### config.mk
export PLATFORM = asap7
export DESIGN_NAME = concat_ecc_stream_decoder
export DESIGN_NICKNAME = d
export VERILOG_FILES = /design/src/rtl/concat_ecc_stream_decoder.sv
export SDC_FILE = /design/constraint.sdc
export NUM_CORES = 1
export LEC_CHECK = 0
export BUFFER_PORTS_ARGS = -buffer_cell BUFx2_ASAP7_75t_R
export CAP_MARGIN = 30
export CORE_UTILIZATION = 40
export CORNER = TC
export DETAILED_ROUTE_END_ITERATION = 8
export HOLD_SLACK_MARGIN = 3.0
export MAX_ROUTING_LAYER = M5
export SYNTH_ARGS = -nofsm -noshare
export SYNTH_HDL_FRONTEND = slang
export SYNTH_SLANG_ARGS = --single-unit
### constraint.sdc
# times in ps, capacitances in fF
create_clock -name clk -period 367 [get_ports clk]
set_input_delay 18.35 -clock clk [delete_from_list [all_inputs] [get_ports clk]]
set_output_delay 18.35 -clock clk [all_outputs]
set_load 5 [all_outputs]
### src/rtl/concat_ecc_stream_decoder.sv
// concat_ecc_stream_decoder: corrects and classifies 26-bit concatenated-code words (inner even parity
//   over 4 data bits, outer SECDED per 13-bit half) into 8-bit data and keeps saturating error counts.
// Latency: 2 cycles from input handshake to out_valid; sustains one beat per cycle.
// Backpressure: two-stage valid/ready pipeline; in_ready is combinational from out_ready, outputs hold while stalled.
//
// Ports:
//   clk, rst_n               clock, asynchronous active-low reset
//   in_valid/in_ready        input handshake for codeword_in (half0=[12:0] -> data[3:0], half1=[25:13] -> data[7:4])
//   out_valid/out_ready      output handshake for data_out, err_corrected, err_uncorrect
//   clr_counts               synchronous clear of corr_count/uncorr_count (wins over an increment)
//   corr_count/uncorr_count  saturating counts of delivered beats flagged corrected/uncorrectable
module concat_ecc_stream_decoder #(
  parameter int DATA_WIDTH     = 8,
  parameter int CODEWORD_WIDTH = 26,
  parameter int COUNT_WIDTH    = 16
) (
  input  logic                      clk,
  input  logic                      rst_n,
  input  logic                      in_valid,
  output logic                      in_ready,
  input  logic [CODEWORD_WIDTH-1:0] codeword_in,
  output logic                      out_valid,
  input  logic                      out_ready,
  output logic [DATA_WIDTH-1:0]     data_out,
  output logic                      err_corrected,
  output logic                      err_uncorrect,
  input  logic                      clr_counts,
  output logic [COUNT_WIDTH-1:0]    corr_count,
  output logic [COUNT_WIDTH-1:0]    uncorr_count
);

  // Hamming syndrome over the 9 protected bits; a single flip of bit k yields k+1.
  function automatic logic [3:0] syndrome(input logic [8:0] c);
    return {c[7] ^ c[8],
            c[3] ^ c[4] ^ c[5] ^ c[6],
            c[1] ^ c[2] ^ c[5] ^ c[6],
            c[0] ^ c[2] ^ c[4] ^ c[6] ^ c[8]};
  endfunction

  // Returns {uncorrectable, corrected, data[3:0]} for one half.
  function automatic logic [5:0] fix_half(input logic [8:0] c, input logic [3:0] s, input logic perr);
    logic [8:0] cc;
    logic [4:0] w;
    logic       corr;
    logic       unc;
    cc   = c;
    corr = 1'b0;
    unc  = 1'b0;
    if (s == 4'd0) begin
      // Only the overall parity bit itself is wrong; data bits are intact.
      corr = perr;
    end else if (perr && (s <= 4'd9)) begin
      cc   = c ^ (9'd1 << (s - 4'd1));
      corr = 1'b1;
    end else begin
      unc = 1'b1;
    end
    w = {cc[8], cc[6], cc[5], cc[4], cc[2]};
    // Inner parity catches outer miscorrections and multi-bit patterns the SECDED missed.
    if (^w) begin
      unc  = 1'b1;
      corr = 1'b0;
    end
    if (unc) begin
      return {1'b1, 1'b0, c[6], c[5], c[4], c[2]};
    end
    return {1'b0, corr, w[3:0]};
  endfunction

  // Bits [12:10] of each half carry nothing.
  logic unused_pad;
  assign unused_pad = ^{codeword_in[12:10], codeword_in[25:23]};

  logic       s1_valid;
  logic [8:0] s1_c0, s1_c1;
  logic [3:0] s1_s0, s1_s1;
  logic       s1_p0, s1_p1;

  logic s2_adv, s1_adv, out_hs;
  logic [5:0] fix0, fix1;

  assign s2_adv   = !out_valid || out_ready;
  assign s1_adv   = !s1_valid || s2_adv;
  // Held low while reset is asserted even though both stages are empty then.
  assign in_ready = rst_n && s1_adv;
  assign out_hs   = out_valid && out_ready;

  assign fix0 = fix_half(s1_c0, s1_s0, s1_p0);
  assign fix1 = fix_half(s1_c1, s1_s1, s1_p1);

  // Stage 1: capture protected bits, syndrome and overall-parity error per half.
  always_ff @(posedge clk or negedge rst_n) begin
    if (!rst_n) begin
      s1_valid <= 1'b0;
      s1_c0    <= '0;
      s1_c1    <= '0;
      s1_s0    <= '0;
      s1_s1    <= '0;
      s1_p0    <= 1'b0;
      s1_p1    <= 1'b0;
    end else if (s1_adv) begin
      s1_valid <= in_valid;
      if (in_valid) begin
        s1_c0 <= codeword_in[8:0];
        s1_c1 <= codeword_in[21:13];
        s1_s0 <= syndrome(codeword_in[8:0]);
        s1_s1 <= syndrome(codeword_in[21:13]);
        s1_p0 <= ^codeword_in[9:0];
        s1_p1 <= ^codeword_in[22:13];
      end
    end
  end

  // Stage 2: corrected data and word classification, driven straight onto the outputs.
  always_ff @(posedge clk or negedge rst_n) begin
    if (!rst_n) begin
      out_valid     <= 1'b0;
      data_out      <= '0;
      err_corrected <= 1'b0;
      err_uncorrect <= 1'b0;
    end else if (s2_adv) begin
      out_valid <= s1_valid;
      if (s1_valid) begin
        data_out      <= {fix1[3:0], fix0[3:0]};
        err_uncorrect <= fix0[5] | fix1[5];
        // One uncorrectable half makes the whole word uncorrectable, never "corrected".
        err_corrected <= (fix0[4] | fix1[4]) & ~(fix0[5] | fix1[5]);
      end
    end
  end

  always_ff @(posedge clk or negedge rst_n) begin
    if (!rst_n) begin
      corr_count   <= '0;
      uncorr_count <= '0;
    end else if (clr_counts) begin
      corr_count   <= '0;
      uncorr_count <= '0;
    end else if (out_hs) begin
      if (err_corrected && (corr_count != '1)) begin
        corr_count <= corr_count + COUNT_WIDTH'(1);
      end
      if (err_uncorrect && (uncorr_count != '1)) begin
        uncorr_count <= uncorr_count + COUNT_WIDTH'(1);
      end
    end
  end

endmodule

==> metrics list, run 1 <==
* Run status: finished clean
* Placeable Area: 142 um^2
* Clock tree from TritonCTS: done
- Iteration-0 DRC count of the detailed router: 68
- In this run the cell area measured after placement is 68.5 um^2.
- The critical path goes through INVx1 -> AND4x1 -> AO21x1 -> XNOR2x2 -> XOR2x2 -> AND5x1 -> AO22x2.
- For the final routed database, the setup TNS stands at 0 ps.
- In this run the cell area of the synthesized design comes to 58.1 um^2.
- Power density relative to cell area: 8650 mW/mm^2
* Total routed wirelength: 1.05 mm
* I/O pin count: 75
- Once layout is complete, the utilization of the core stands at 50.6%.
- #FFs+latches synth: 64
* Final instance area: 72.1 um^2
- CP delay by family, top: XOR/XNOR gates
- Clock buffers created by TritonCTS: 9
- Timing would allow up to 2.94 GHz.
* Placer's final routability congestion estimate: 0.547
* Number of cells on the worst reg-to-reg path: 7
* Layout filler cell count: 746
- Footprint of the flip-flops and latches: 24.3 um^2
* Die X: 14.1 um
- Wire length of the first global-routing pass: 1.74 mm
- Distinct cell type count of the synthesized netlist: 36
* Die area: 198 um^2
- The endpoint identified for the worst register-to-register timing path is err_corrected.
- Port bufs: 68
- Number of buffers between clock root and the deepest sink: 2
- For this run, the number of Yosys warnings is 1.
* Final net count: 591
- Setup violations remaining at the end of the flow were counted as 0.
* Placement Rows: 44
- CTS saw 64 sinks.
- Clock-pin slew was measured on the worst setup and hold paths at 21 ps.
- Initial Util: 40.8%
- Worst-case clock skew: 3.60 ps
- Synthesis produced a netlist whose cell count is 396.
* Via-to-Cell Ratio: 6.04
- The count of endpoints failing hold in the final timing report was 0.
- The worst setup path is captured at a register.
- Via count of the first global-routing pass: 3,826
* Lkg Pwr: 0.0507 uW
- Required time worst endpoint: 412 ps
* Worst Tran Pin Value: 209 ps
* Insertion delay of the later-clocked pin in the worst-skew pair: 62 ps
- RSZ-0062 raised after global routing: false
* Stage delay of the slowest cell on the critical path: 80 ps
- Worst Setup Slack, final: 26.7 ps
* Commonest non-fill, non-tap cell in the layout: BUFx2_ASAP7_75t_R
- The total overflow left after global routing is 0.
- In this run the number of cells on the critical path is 7.
* Detail Route Antenna Nets: 0
* Startpoint-to-endpoint class of the critical path: reg -> reg
- In this run the worst setup path terminates at err_corrected.
- Crit share post-route: 92.7%
- Global-route usage over all layers: 8.89%
- OpenSTA, run right after detailed placement, puts the worst setup slack at 30.7 ps.
- The HPWL after detailed placement is 789 um.
* Worst-case headroom to the max-slew limit: 34.5%
- Sequential-to-total area share from yosys stat: 41.7%
* Vias post-DR: 3,937
* PostCTS Resize Cnt: 0
* Syn avg cell area: 0.147 um^2
- The tightest hold path in the finished design has a slack of 6.57 ps.
* Internal reg-to-reg setup slack: 27 ps
- Across the VDD grid, the largest voltage drop is 2.47 mV.
- Commonest non-fill, non-tap cells in the layout: BUFx2_ASAP7_75t_R, DFFASRHQNx1_ASAP7_75t_R, TIEHIx1_ASAP7_75t_R, INVx1_ASAP7_75t_R, XNOR2x2_ASAP7_75t_R
- The largest individual stage delay along the critical path comes from the cell DFFASRHQNx1_ASAP7_75t_R.
- In the routed design, unresolved DRC markers number 0.
* Buffers plus inverters on the worst setup path: 1
- The count of pins over their slew limit was 0.
* Reg2Reg Launch Point: s1_s0[0]
- Entering global routing, the biggest net connects 65 pins.
- Tracing the worst setup path back leads to its startpoint at s1_s0[0].
* Area taken by multi-input logic gates: 30.4 um^2
* Crit path DAT: 385 ps
* Average wire length per cell after detail routing: 1.60 um
- Crit path time final: 340 ps
- The worst setup path is launched from a register.
- Across the run, the number of max-cap violations was 0.
- Of all nets on the critical path, the largest fanout is 10.
- The min-delay analysis places its worst path in the category in -> reg.
- The root buffer cell chosen for the clock tree is BUFx4_ASAP7_75t_R.
- ANT cells: 0
* Die height: 14.1 um
* Proportion of layout cells with a drive suffix above 1: 40.2%
* Growth of design area from synthesis to finish: 24.0%
- The first TritonRoute pass finished after 4 iterations.
- CTS built an H-tree with a depth of 3.
[registers in the layout (all words and copies together), names as in the netlist, 4 cells and up]
name          cells
s1_c0             5
corr_count       16
s1_s1             4
uncorr_count     16
s1_c1             5
s1_s0             4
data_out          8
[how the worst min path moves through the flow]
stage,slack [ps],depth (start not counted),end,from
2_1_floorplan,-3,0,corr_count[0],rst_n
3_3_place_gp,42,2,out_valid,out_ready
3_5_place_dp,43,2,out_valid,out_ready
4_1_cts,4,4,s1_valid,in_valid
5_1_grt,5,4,s1_valid,in_valid
6_report,7,4,s1_valid,in_valid
[cell type report]
type	instances	area share [%]
Multi-Input combinational cell	261	42.2
Sequential cell	64	33.7
Timing Repair Buffer	101	10.4
Tie cell	64	3.88
Inverter	59	3.60
Tap cell	88	3.56
Clock buffer	14	2.53
Clock inverter	1	0.121
[cells by family after synthesis]
logic type,after synthesis,share of synthesized area (%)
simple gates,133,21.9
compound gates,73,15.2
buf+inv,70,5.84
flops,64,41.7
xor+xnor,55,15.3
other cells,1,0.0752
[per-stage QoR]
stage	total power, uW	std cells
after detailed placement	461	614
final	624	652
after global placement	459	614
after floorplan	418	459
after global routing	650	652
after CTS	629	651
[where the power goes]
group,internal [uW],switching (uW)
sequential,177,19.5
combinational,123,138
clock,92.7,72.8
[worst register-to-register path, stage by stage (launching register included)]
cell	delay, ps
DFFASRHQNx1_ASAP7_75t_R	80
INVx1_ASAP7_75t_R	26
AND4x1_ASAP7_75t_R	33
AO21x1_ASAP7_75t_R	21
XNOR2x2_ASAP7_75t_R	36
XOR2x2_ASAP7_75t_R	51
AND5x1_ASAP7_75t_R	51
AO22x2_ASAP7_75t_R	26
[synth_stat cells, drive strengths merged]
cell type / number / area (um^2)
DFFASRHQN: 64 / 24.3
INV: 59 / 2.60
XNOR2: 50 / 8.06
AO21: 29 / 2.54
AND3: 25 / 2.19
OR3: 21 / 1.87
AND2: 19 / 1.66
NAND2: 19 / 1.66
NOR2: 18 / 1.63
BUF: 11 / 0.802
OA21: 9 / 0.919
OR2: 9 / 0.787
OAI21: 8 / 0.933
AO31: 7 / 1.63
NAND3: 7 / 1.25
OA211: 7 / 0.816
AND5: 5 / 0.583
XOR2: 5 / 0.816
AND4: 4 / 0.408
AOI21: 4 / 0.467
OR4: 3 / 0.306
AO32: 2 / 0.233
AOI211: 2 / 0.350
OA31: 2 / 0.437
OR5: 2 / 0.233
AO22: 1 / 0.146
AO33: 1 / 0.146
AOI221: 1 / 0.204
NOR3: 1 / 0.160
TIEHI: 1 / 0.0437
[layer usage]
| layer | routed length (um) | track usage, % | vias to the layer above |
|---|---|---|---|
| M7 | 0 | - | - |
| M6 | 0 | - | 0 |
| M5 | 30 | 2.60 | 0 |
| M4 | 73 | 2.06 | 36 |
| M3 | 522 | 13.9 | 168 |
| M2 | 418 | 14.8 | 2168 |
| M1 | - | - | 1565 |
[repair_timing]
item / CTS / global route
setup buffers: 0 / 0
endpoints found under the hold margin: 18 / 1
hold buffers: 22 / 1
No activity file was read; power rests on OpenSTA's default activity.
==> run 2, diff against run 1 <==
--- a/config.mk
+++ b/config.mk
@@ -5,6 +5,7 @@
 export SDC_FILE = /design/constraint.sdc
 export NUM_CORES = 1
 export LEC_CHECK = 0
+export ABC_AREA = 1
 export BUFFER_PORTS_ARGS = -buffer_cell BUFx2_ASAP7_75t_R
 export CAP_MARGIN = 30
 export CORE_UTILIZATION = 40
==> run 2 against run 1 <==
Sequential cell count stayed put. Synthesized cell count is 17% higher. Count of clock-buffer cells in the layout is 1 higher. Global-route usage is 0.073 points higher. Fmax is 4.8% lower. Clock power hardly changed. Critical path type unchanged. Largest cell class unchanged. Highest routed layer unchanged.
==> metrics list, run 2 <==
- Leading post-synthesis cells by cell area: DFFASRHQNx1_ASAP7_75t_R, XOR2x2_ASAP7_75t_R, NOR2x1_ASAP7_75t_R, NAND2x1_ASAP7_75t_R, AO21x1_ASAP7_75t_R
- Max-slew violation total from the final report: 0
- From synthesis to final layout, the design area changed by 24.4%.
- Setup violations remaining at the end of the flow were counted as 0.
* Detail Route Antenna Nets: 0
- Initial Util: 40.7%
- For the pin with the worst max-slew slack, the measured transition is 175 ps.
- The synthesized netlist contains 36 unique library cells.
- Leaving out fill and tap cells, the most frequent cells in the layout are BUFx2_ASAP7_75t_R, INVx1_ASAP7_75t_R, DFFASRHQNx1_ASAP7_75t_R, TIEHIx1_ASAP7_75t_R, NOR2x1_ASAP7_75t_R.
- Cells after Synth: 465
- In this design, the largest share of critical-path delay is due to flip-flops.
- Kind of start point of the critical path: register
- Including well taps, the total number of placed cells is 695.
- Final instance area: 78.8 um^2
- I/O pin count: 75
- Together, buffers and inverters on the worst path number 1.
* CP Cell Sequence: NAND2x1 -> AO21x2 -> OR3x1 -> XOR2x2 -> XOR2x2 -> NOR2x1 -> OAI21x1 -> BUFx3 -> NAND2x1 -> AO21x1
- The via count of the first global-routing pass is 4,143.
* Number of cells on the worst reg-to-reg path: 10
* Max cap viols: 0
* Grt ovf: 0
- Maximum number of pins on one net before global-route repair: 65
- Lkg Pwr: 0.0555 uW
* Leading area contributor after synthesis: DFFASRHQNx1_ASAP7_75t_R
* Worst-case headroom to the max-slew limit: 45.4%
* Number of cells on the critical path: 10
* Crit path time final: 357 ps
- Maximum fanout along the worst path: 6
* Syn avg cell area: 0.136 um^2
- Final hold analysis gives a worst-case slack of 6.05 ps.
* DRC violation count after routing: 0
- Insertion delay of the later-clocked pin in the worst-skew pair: 62 ps
- Measured along the x axis, the die boundary spans 14.6 um.
- Sink Count: 64
- The finished layout holds 744 standard cells, fillers aside.
* Vias post-DR: 4,272
* Port bufs: 68
* RSZ-0062 raised after global routing: true
- The synthesized design contains 64 register bits.
- Routed wl M3: 544 um
- Using the TritonRoute via totals, the vias-per-cell ratio works out to 5.74.
- Summed over all nets, the half-perimeter wirelength after detailed placement is 862 um.
- Count leader, synth: INVx1_ASAP7_75t_R
- Leaving out fill and tap cells, the most frequent cell in the layout is BUFx2_ASAP7_75t_R.
- First-pass iteration count of the detailed router: 4
- Final Hold Viols: 0
- Wire length of the first global-routing pass: 1.89 mm
- Placement Rows: 46
- Hold Path Class: in -> reg
- Summing the sequential cell areas from Yosys gives 38.3% of the chip area.
- Average wire length per cell after detail routing: 1.50 um
- Clock tree synthesis selected as its root buffer the cell BUFx4_ASAP7_75t_R.
- Number of buffers between clock root and the deepest sink: 2
* Startpoint-to-endpoint class of the critical path: reg -> reg
* Endpoint kind of the worst setup timing path: register
* Cell area after placement: 74.4 um^2
- The floorplan step set the die height to 14.6 um.
- Setup total negative slack on the finished layout was measured at 0 ps.
- Synthesis warning total: 1
* Library cell contributing the largest single delay on the critical path: DFFASRHQNx1_ASAP7_75t_R
- Clock tree from TritonCTS: done
- The clock tree synthesis step divided the H-tree into 3 levels.
- Commonest cells post-synth: INVx1_ASAP7_75t_R, DFFASRHQNx1_ASAP7_75t_R, NOR2x1_ASAP7_75t_R
- Die area: 213 um^2
- Asr flop ratio synth: 100%
* Detailed-routed wire length on M4: 63 um
- The clock arrives with 4.04 ps of skew.
- Cells with a size suffix above 1 make up 36.0% of the layout.
- Most used flip-flop cell after synthesis: DFFASRHQNx1_ASAP7_75t_R
- Fmax: 2.80 GHz
* Global-route usage over all layers: 8.96%
- The run finished with clean final reports.
- Clock-pin slew was measured on the worst setup and hold paths at 22 ps.
* Final standard cell utilization of the core: 50.6%
- Dividing total power by cell area gives a power density of 8480 mW/mm^2.
- The final layout contains routed wiring with a total length of 1.12 mm.
* Final net count: 678
- At the worst endpoint, the arrival time is 402 ps.
- Placeable Area: 156 um^2
- Biggest registers after layout: corr_count x16, uncorr_count x16, data_out x8
- Counting instances, the worst hold path has a depth of 3.
- For this block, the initial DRC count from the detailed router was 60.
* Required time worst endpoint: 412 ps
- Wl on M2: 474 um
* Post-synth design cell area: 63.3 um^2
- On the worst path, the slowest cell contributes a delay of 85 ps.
* Area share of the leading cell type in the synthesized netlist: 38.3%
* Maximum ir drop on the vdd rail: 2.34 mV
- Placer's final routability congestion estimate: 0.605
- The repair_antennas step left the layout with diodes totalling 0.
- The number of clock buffers added by TritonCTS is 9.
* Crit share post-route: 97.4%
-- run 2: cells by family (layout without fill, tap and decap cells) --
group	count (synthesis)	count (layout)	synth area share, %
buffers and inverters	86	210	7.11
AO/OA/AOI/OAI	95	95	15.9
other	1	64	0.0691
XOR/XNOR	56	56	14.2
AND/OR/NAND/NOR	163	163	24.4
flip-flops	64	64	38.3
-- run 2: repair_timing --
action	4_1_cts	5_1_grt
hold endpoints to repair	82	0
resized for setup	0	1
setup endpoints to repair	0	4
hold buffers	30	0
setup buffers	0	3
-- run 2: final cells by class --
class                           count  area (um^2)
Fill cell                         828         76.8
Multi-Input combinational cell    314         34.5
Sequential cell                    64         24.3
Timing Repair Buffer              120         9.24
Inverter                           74         3.37
Tie cell                           64         2.80
Tap cell                           92         2.68
Clock buffer                       15         1.82
Clock inverter                      1       0.0729
-- run 2: metal layers --
| layer | vias up | part of all wire (%) | track usage [%] |
|---|---|---|---|
| M1 | 1772 | - | - |
| M2 | 2322 | 42 | 15.7 |
| M3 | 140 | 49 | 13.4 |
| M4 | 38 | 5.6 | 2.00 |
| M5 | 0 | 3.0 | 2.59 |
| M6 | 0 | 0 | - |
| M7 | - | 0 | - |
-- run 2: through the flow --
stage,setup slack (ps),power [uW]
floorplan,6.59,441
global placement,15.8,495
detailed placement,12.4,499
CTS,7.10,668
global route,-0.985,697
finish,9.52,668
-- run 2: report_power, final --
part	switching [uW]	internal [uW]	total, uW
Combinational	168	135	303
Clock	73.6	91.0	165
Sequential	21.3	179	200
-- run 2: final timing paths --
| kind | startpoint | to | slack [ps] |
|---|---|---|---|
| min in group asynchronous | rst_n | corr_count[9] | 11 |
| hold / removal | clr_counts | uncorr_count[15] | 6 |
| setup / recovery | s1_s0[2] | data_out[1] | 10 |
| max in group asynchronous | rst_n | s1_c1[5] | 310 |
| hold reg to reg | uncorr_count[14] | uncorr_count[14] | 58 |
| setup reg to reg | s1_s0[2] | data_out[1] | 10 |
-- run 2: worst reg2reg max path: cells and delay by family, from the launching register on --
family	cells	stage delay [ps]
flip-flops	1	85
AND/OR/NAND/NOR	4	79
AO/OA/AOI/OAI	3	76
XOR/XNOR	2	72
buffers and inverters	1	28
==> run 3, diff against run 2 <==
--- a/config.mk
+++ b/config.mk
@@ -10,6 +10,7 @@
 export CAP_MARGIN = 30
 export CORE_UTILIZATION = 40
 export CORNER = TC
+export CTS_CLUSTER_DIAMETER = 15
 export DETAILED_ROUTE_END_ITERATION = 8
 export HOLD_SLACK_MARGIN = 3.0
 export MAX_ROUTING_LAYER = M5
==> constraint.sdc (replaced) <==
# times in ps, capacitances in fF
create_clock -name clk -period 440 [get_ports clk]
set_input_delay 22 -clock clk [delete_from_list [all_inputs] [get_ports clk]]
set_output_delay 22 -clock clk [all_outputs]
set_load 5 [all_outputs]
==> run 3 against run 2 <==
Worst setup slack better by 44 ps. Critical path type unchanged. Sequential share of layout area is 0.83 points higher. Worst hold slack better by 2.1 ps. Core utilization is 1.3 points lower. First-iteration DRC count is 73% higher. Via count is 0.16% higher. Cell area is 2.6% lower. Routed wire length is 0.63% higher. Register-to-register slack better by 44 ps.
==> metrics list, run 3 (same netlist as run 2, synthesis figures left out) <==
- The flow ran to the end, and the final reports show no timing, DRC or antenna violations.
* Port bufs: 68
- Grt ovf: 0
* Initial Util: 40.7%
* Die height: 14.6 um
- Buffers inserted during clock tree synthesis total 9.
- Startpoint-to-endpoint class of the critical path: reg -> reg
- Via count of the first global-routing pass: 4,065
- DRC violation count after routing: 0
- Critical hold path startpoint: out_ready
- The final layout contains routed wiring with a total length of 1.12 mm.
* Number of cells on the worst reg-to-reg path: 11
- Reg2Reg Launch Point: uncorr_count[1]
- The worst-case IR drop observed on VDD is 1.82 mV.
* Placement Rows: 46
* Crit path DAT: 436 ps
- Clock tree synthesis found a total of 64 sinks.
- In this run the static leakage power is 0.0525 uW.
- Biggest registers after layout: corr_count x16, uncorr_count x16, data_out x8
- In the final timing run, aggregate negative setup slack is 0 ps.
* Wire length of the first global-routing pass: 1.87 mm
- Hold bufs inserted after CTS: 29
* Kind of start point of the critical path: register
* Crit share post-route: 87.8%
- Worst min-delay path endpoint: out_valid
- Number of buffers between clock root and the deepest sink: 2
* Vias post-DR: 4,279
- Routed wl M3: 551 um
* Insertion delay of the later-clocked pin in the worst-skew pair: 63 ps
* Commonest non-fill, non-tap cell in the layout: BUFx2_ASAP7_75t_R
- Final standard cell utilization of the core: 49.3%
- The worst register-to-register path ends at uncorr_count[5].
- Worst-case clock skew: 4.10 ps
- STA classifies the critical path endpoint as a register.
- Dividing the detail-routed wire length by the instance count gives 1.55 um.
- Placer's final routability congestion estimate: 0.597
- Max-cap violations in this run came to 0.
* Post-CTS Setup Bufs: 0
- In this run the power density over the cells is 7020 mW/mm^2.
- Wl on M2: 472 um
- For flop-to-flop paths, the worst setup slack is 54 ps.
* Max Used Layer: M5
- The pre-antenna-repair detailed-routing pass consisted of 3 iterations.
- Setup repair after global routing left no endpoint under its margin.
- Commonest non-fill, non-tap cells in the layout: BUFx2_ASAP7_75t_R, INVx1_ASAP7_75t_R, DFFASRHQNx1_ASAP7_75t_R, TIEHIx1_ASAP7_75t_R, NOR2x1_ASAP7_75t_R
- Growth of design area from synthesis to finish: 21.2%
* Iteration-0 DRC count of the detailed router: 104
* Maximum fanout along the worst path: 15
- Required time worst endpoint: 490 ps
* HPWL after detailed placement: 857 um
* Proportion of layout cells with a drive suffix above 1: 33.8%
- Via-to-Cell Ratio: 5.92
- The worst pin sits at a relative slew slack of 45.1%.
* Layout filler cell count: 870
- Clk slew on worst S/H paths: 23 ps
- The cell sitting at the root of the clock tree is a BUFx4_ASAP7_75t_R.
- Die area: 213 um^2
- Setup violations remaining at the end of the flow were counted as 0.
- At the end of the flow, the number of nets in the layout was 657.
- At the pin with the least slew margin, the transition time is 176 ps.
- In this run the standard cell core region covers 156 um^2.
- Based on the critical path, the design can be clocked at up to 2.59 GHz.
- In this run, post-CTS repair resized a total of 0 instances.
* ANT cells: 0
- Clock tree from TritonCTS: done
- Subtracting the final worst setup slack from the clock period gives 386 ps.
- Detailed routing placed a total of 67 um of wire on M4.
* Maximum number of pins on one net before global-route repair: 41
* Global-route usage over all layers: 8.90%
- The die is 14.6 um wide.
- Maximum level of the CTS H-tree: 3
- In this run the worst hold path is classified as in -> reg.
- I/O pin count: 75
- The count of pins over their slew limit came to 0.
- Counting instances, the worst hold path has a depth of 4.
- Final Hold Viols: 0
* Detail Route Antenna Nets: 0
[run 3: cell types whose count changed in the layout (fill, tap and decap cells not counted), sizes merged]
cell	change
INV	+2
BUF	-23
[run 3: worst max-delay path by stage]
stage                          startpoint          endpoint  slack [ps]  cells after the start
after floorplan           uncorr_count[2]  uncorr_count[11]          80                     12
after global placement    uncorr_count[1]   uncorr_count[5]          58                     11
after detailed placement  uncorr_count[1]   uncorr_count[5]          56                     11
after CTS                 uncorr_count[1]   uncorr_count[5]          53                     11
after global routing      uncorr_count[1]   uncorr_count[5]          41                     11
final                     uncorr_count[1]   uncorr_count[5]          54                     11
[run 3: through the flow]
step / cells / total power (uW) / instance area (um^2) / setup WS (ps) / hold WS (ps)
floorplan: 528 / 368 / 66.1 / 79.6 / 0.837
global route: 723 / 562 / 76.7 / 41.1 / 4.55
global placement: 678 / 401 / 72.8 / 58.4 / 43.0
finish: 723 / 539 / 76.7 / 53.8 / 8.17
detailed placement: 678 / 403 / 72.8 / 56.1 / 43.4
CTS: 723 / 543 / 76.7 / 53.3 / 4.69
[run 3: cell type report]
type / instances / area [um^2] / area share [%]
clock buffers: 13 / 1.60 / 2.09
clock inverters: 3 / 0.248 / 0.323
inverters: 74 / 3.37 / 4.39
multi-input cells: 314 / 34.5 / 45.0
flip-flops and latches: 64 / 24.3 / 31.6
well taps: 92 / 2.68 / 3.50
tie cells: 64 / 2.80 / 3.65
repair buffers: 99 / 7.25 / 9.45
[run 3: power breakdown]
group | leakage, uW | switching [uW] | total (uW) | internal [uW]
Sequential | 0.0100 | 22.6 | 172 | 149
Clock | 0.00234 | 65.2 | 135 | 70.3
Combinational | 0.0401 | 133 | 231 | 98.8
Total | 0.0525 | 220 | 539 | 318
[run 3: per-layer routing]
layer / vias up / GRT usage (%)
M3: 150 / 13.2
M5: 0 / 2.55
M1: 1732 / -
M2: 2361 / 15.8
M6: 0 / -
M4: 36 / 1.93
M7: - / -
[run 3: worst max-delay path, stage by stage (launching register included)]
cell,delay (ps)
DFFASRHQNx1_ASAP7_75t_R,80
NOR2x2_ASAP7_75t_R,20
AND3x2_ASAP7_75t_R,37
AND3x2_ASAP7_75t_R,35
AND3x2_ASAP7_75t_R,34
AND2x4_ASAP7_75t_R,25
NAND2x2_ASAP7_75t_R,9
OAI21x1_ASAP7_75t_R,29
INVx4_ASAP7_75t_R,34
NAND2x1_ASAP7_75t_R,24
AND2x2_ASAP7_75t_R,24
AND2x2_ASAP7_75t_R,20
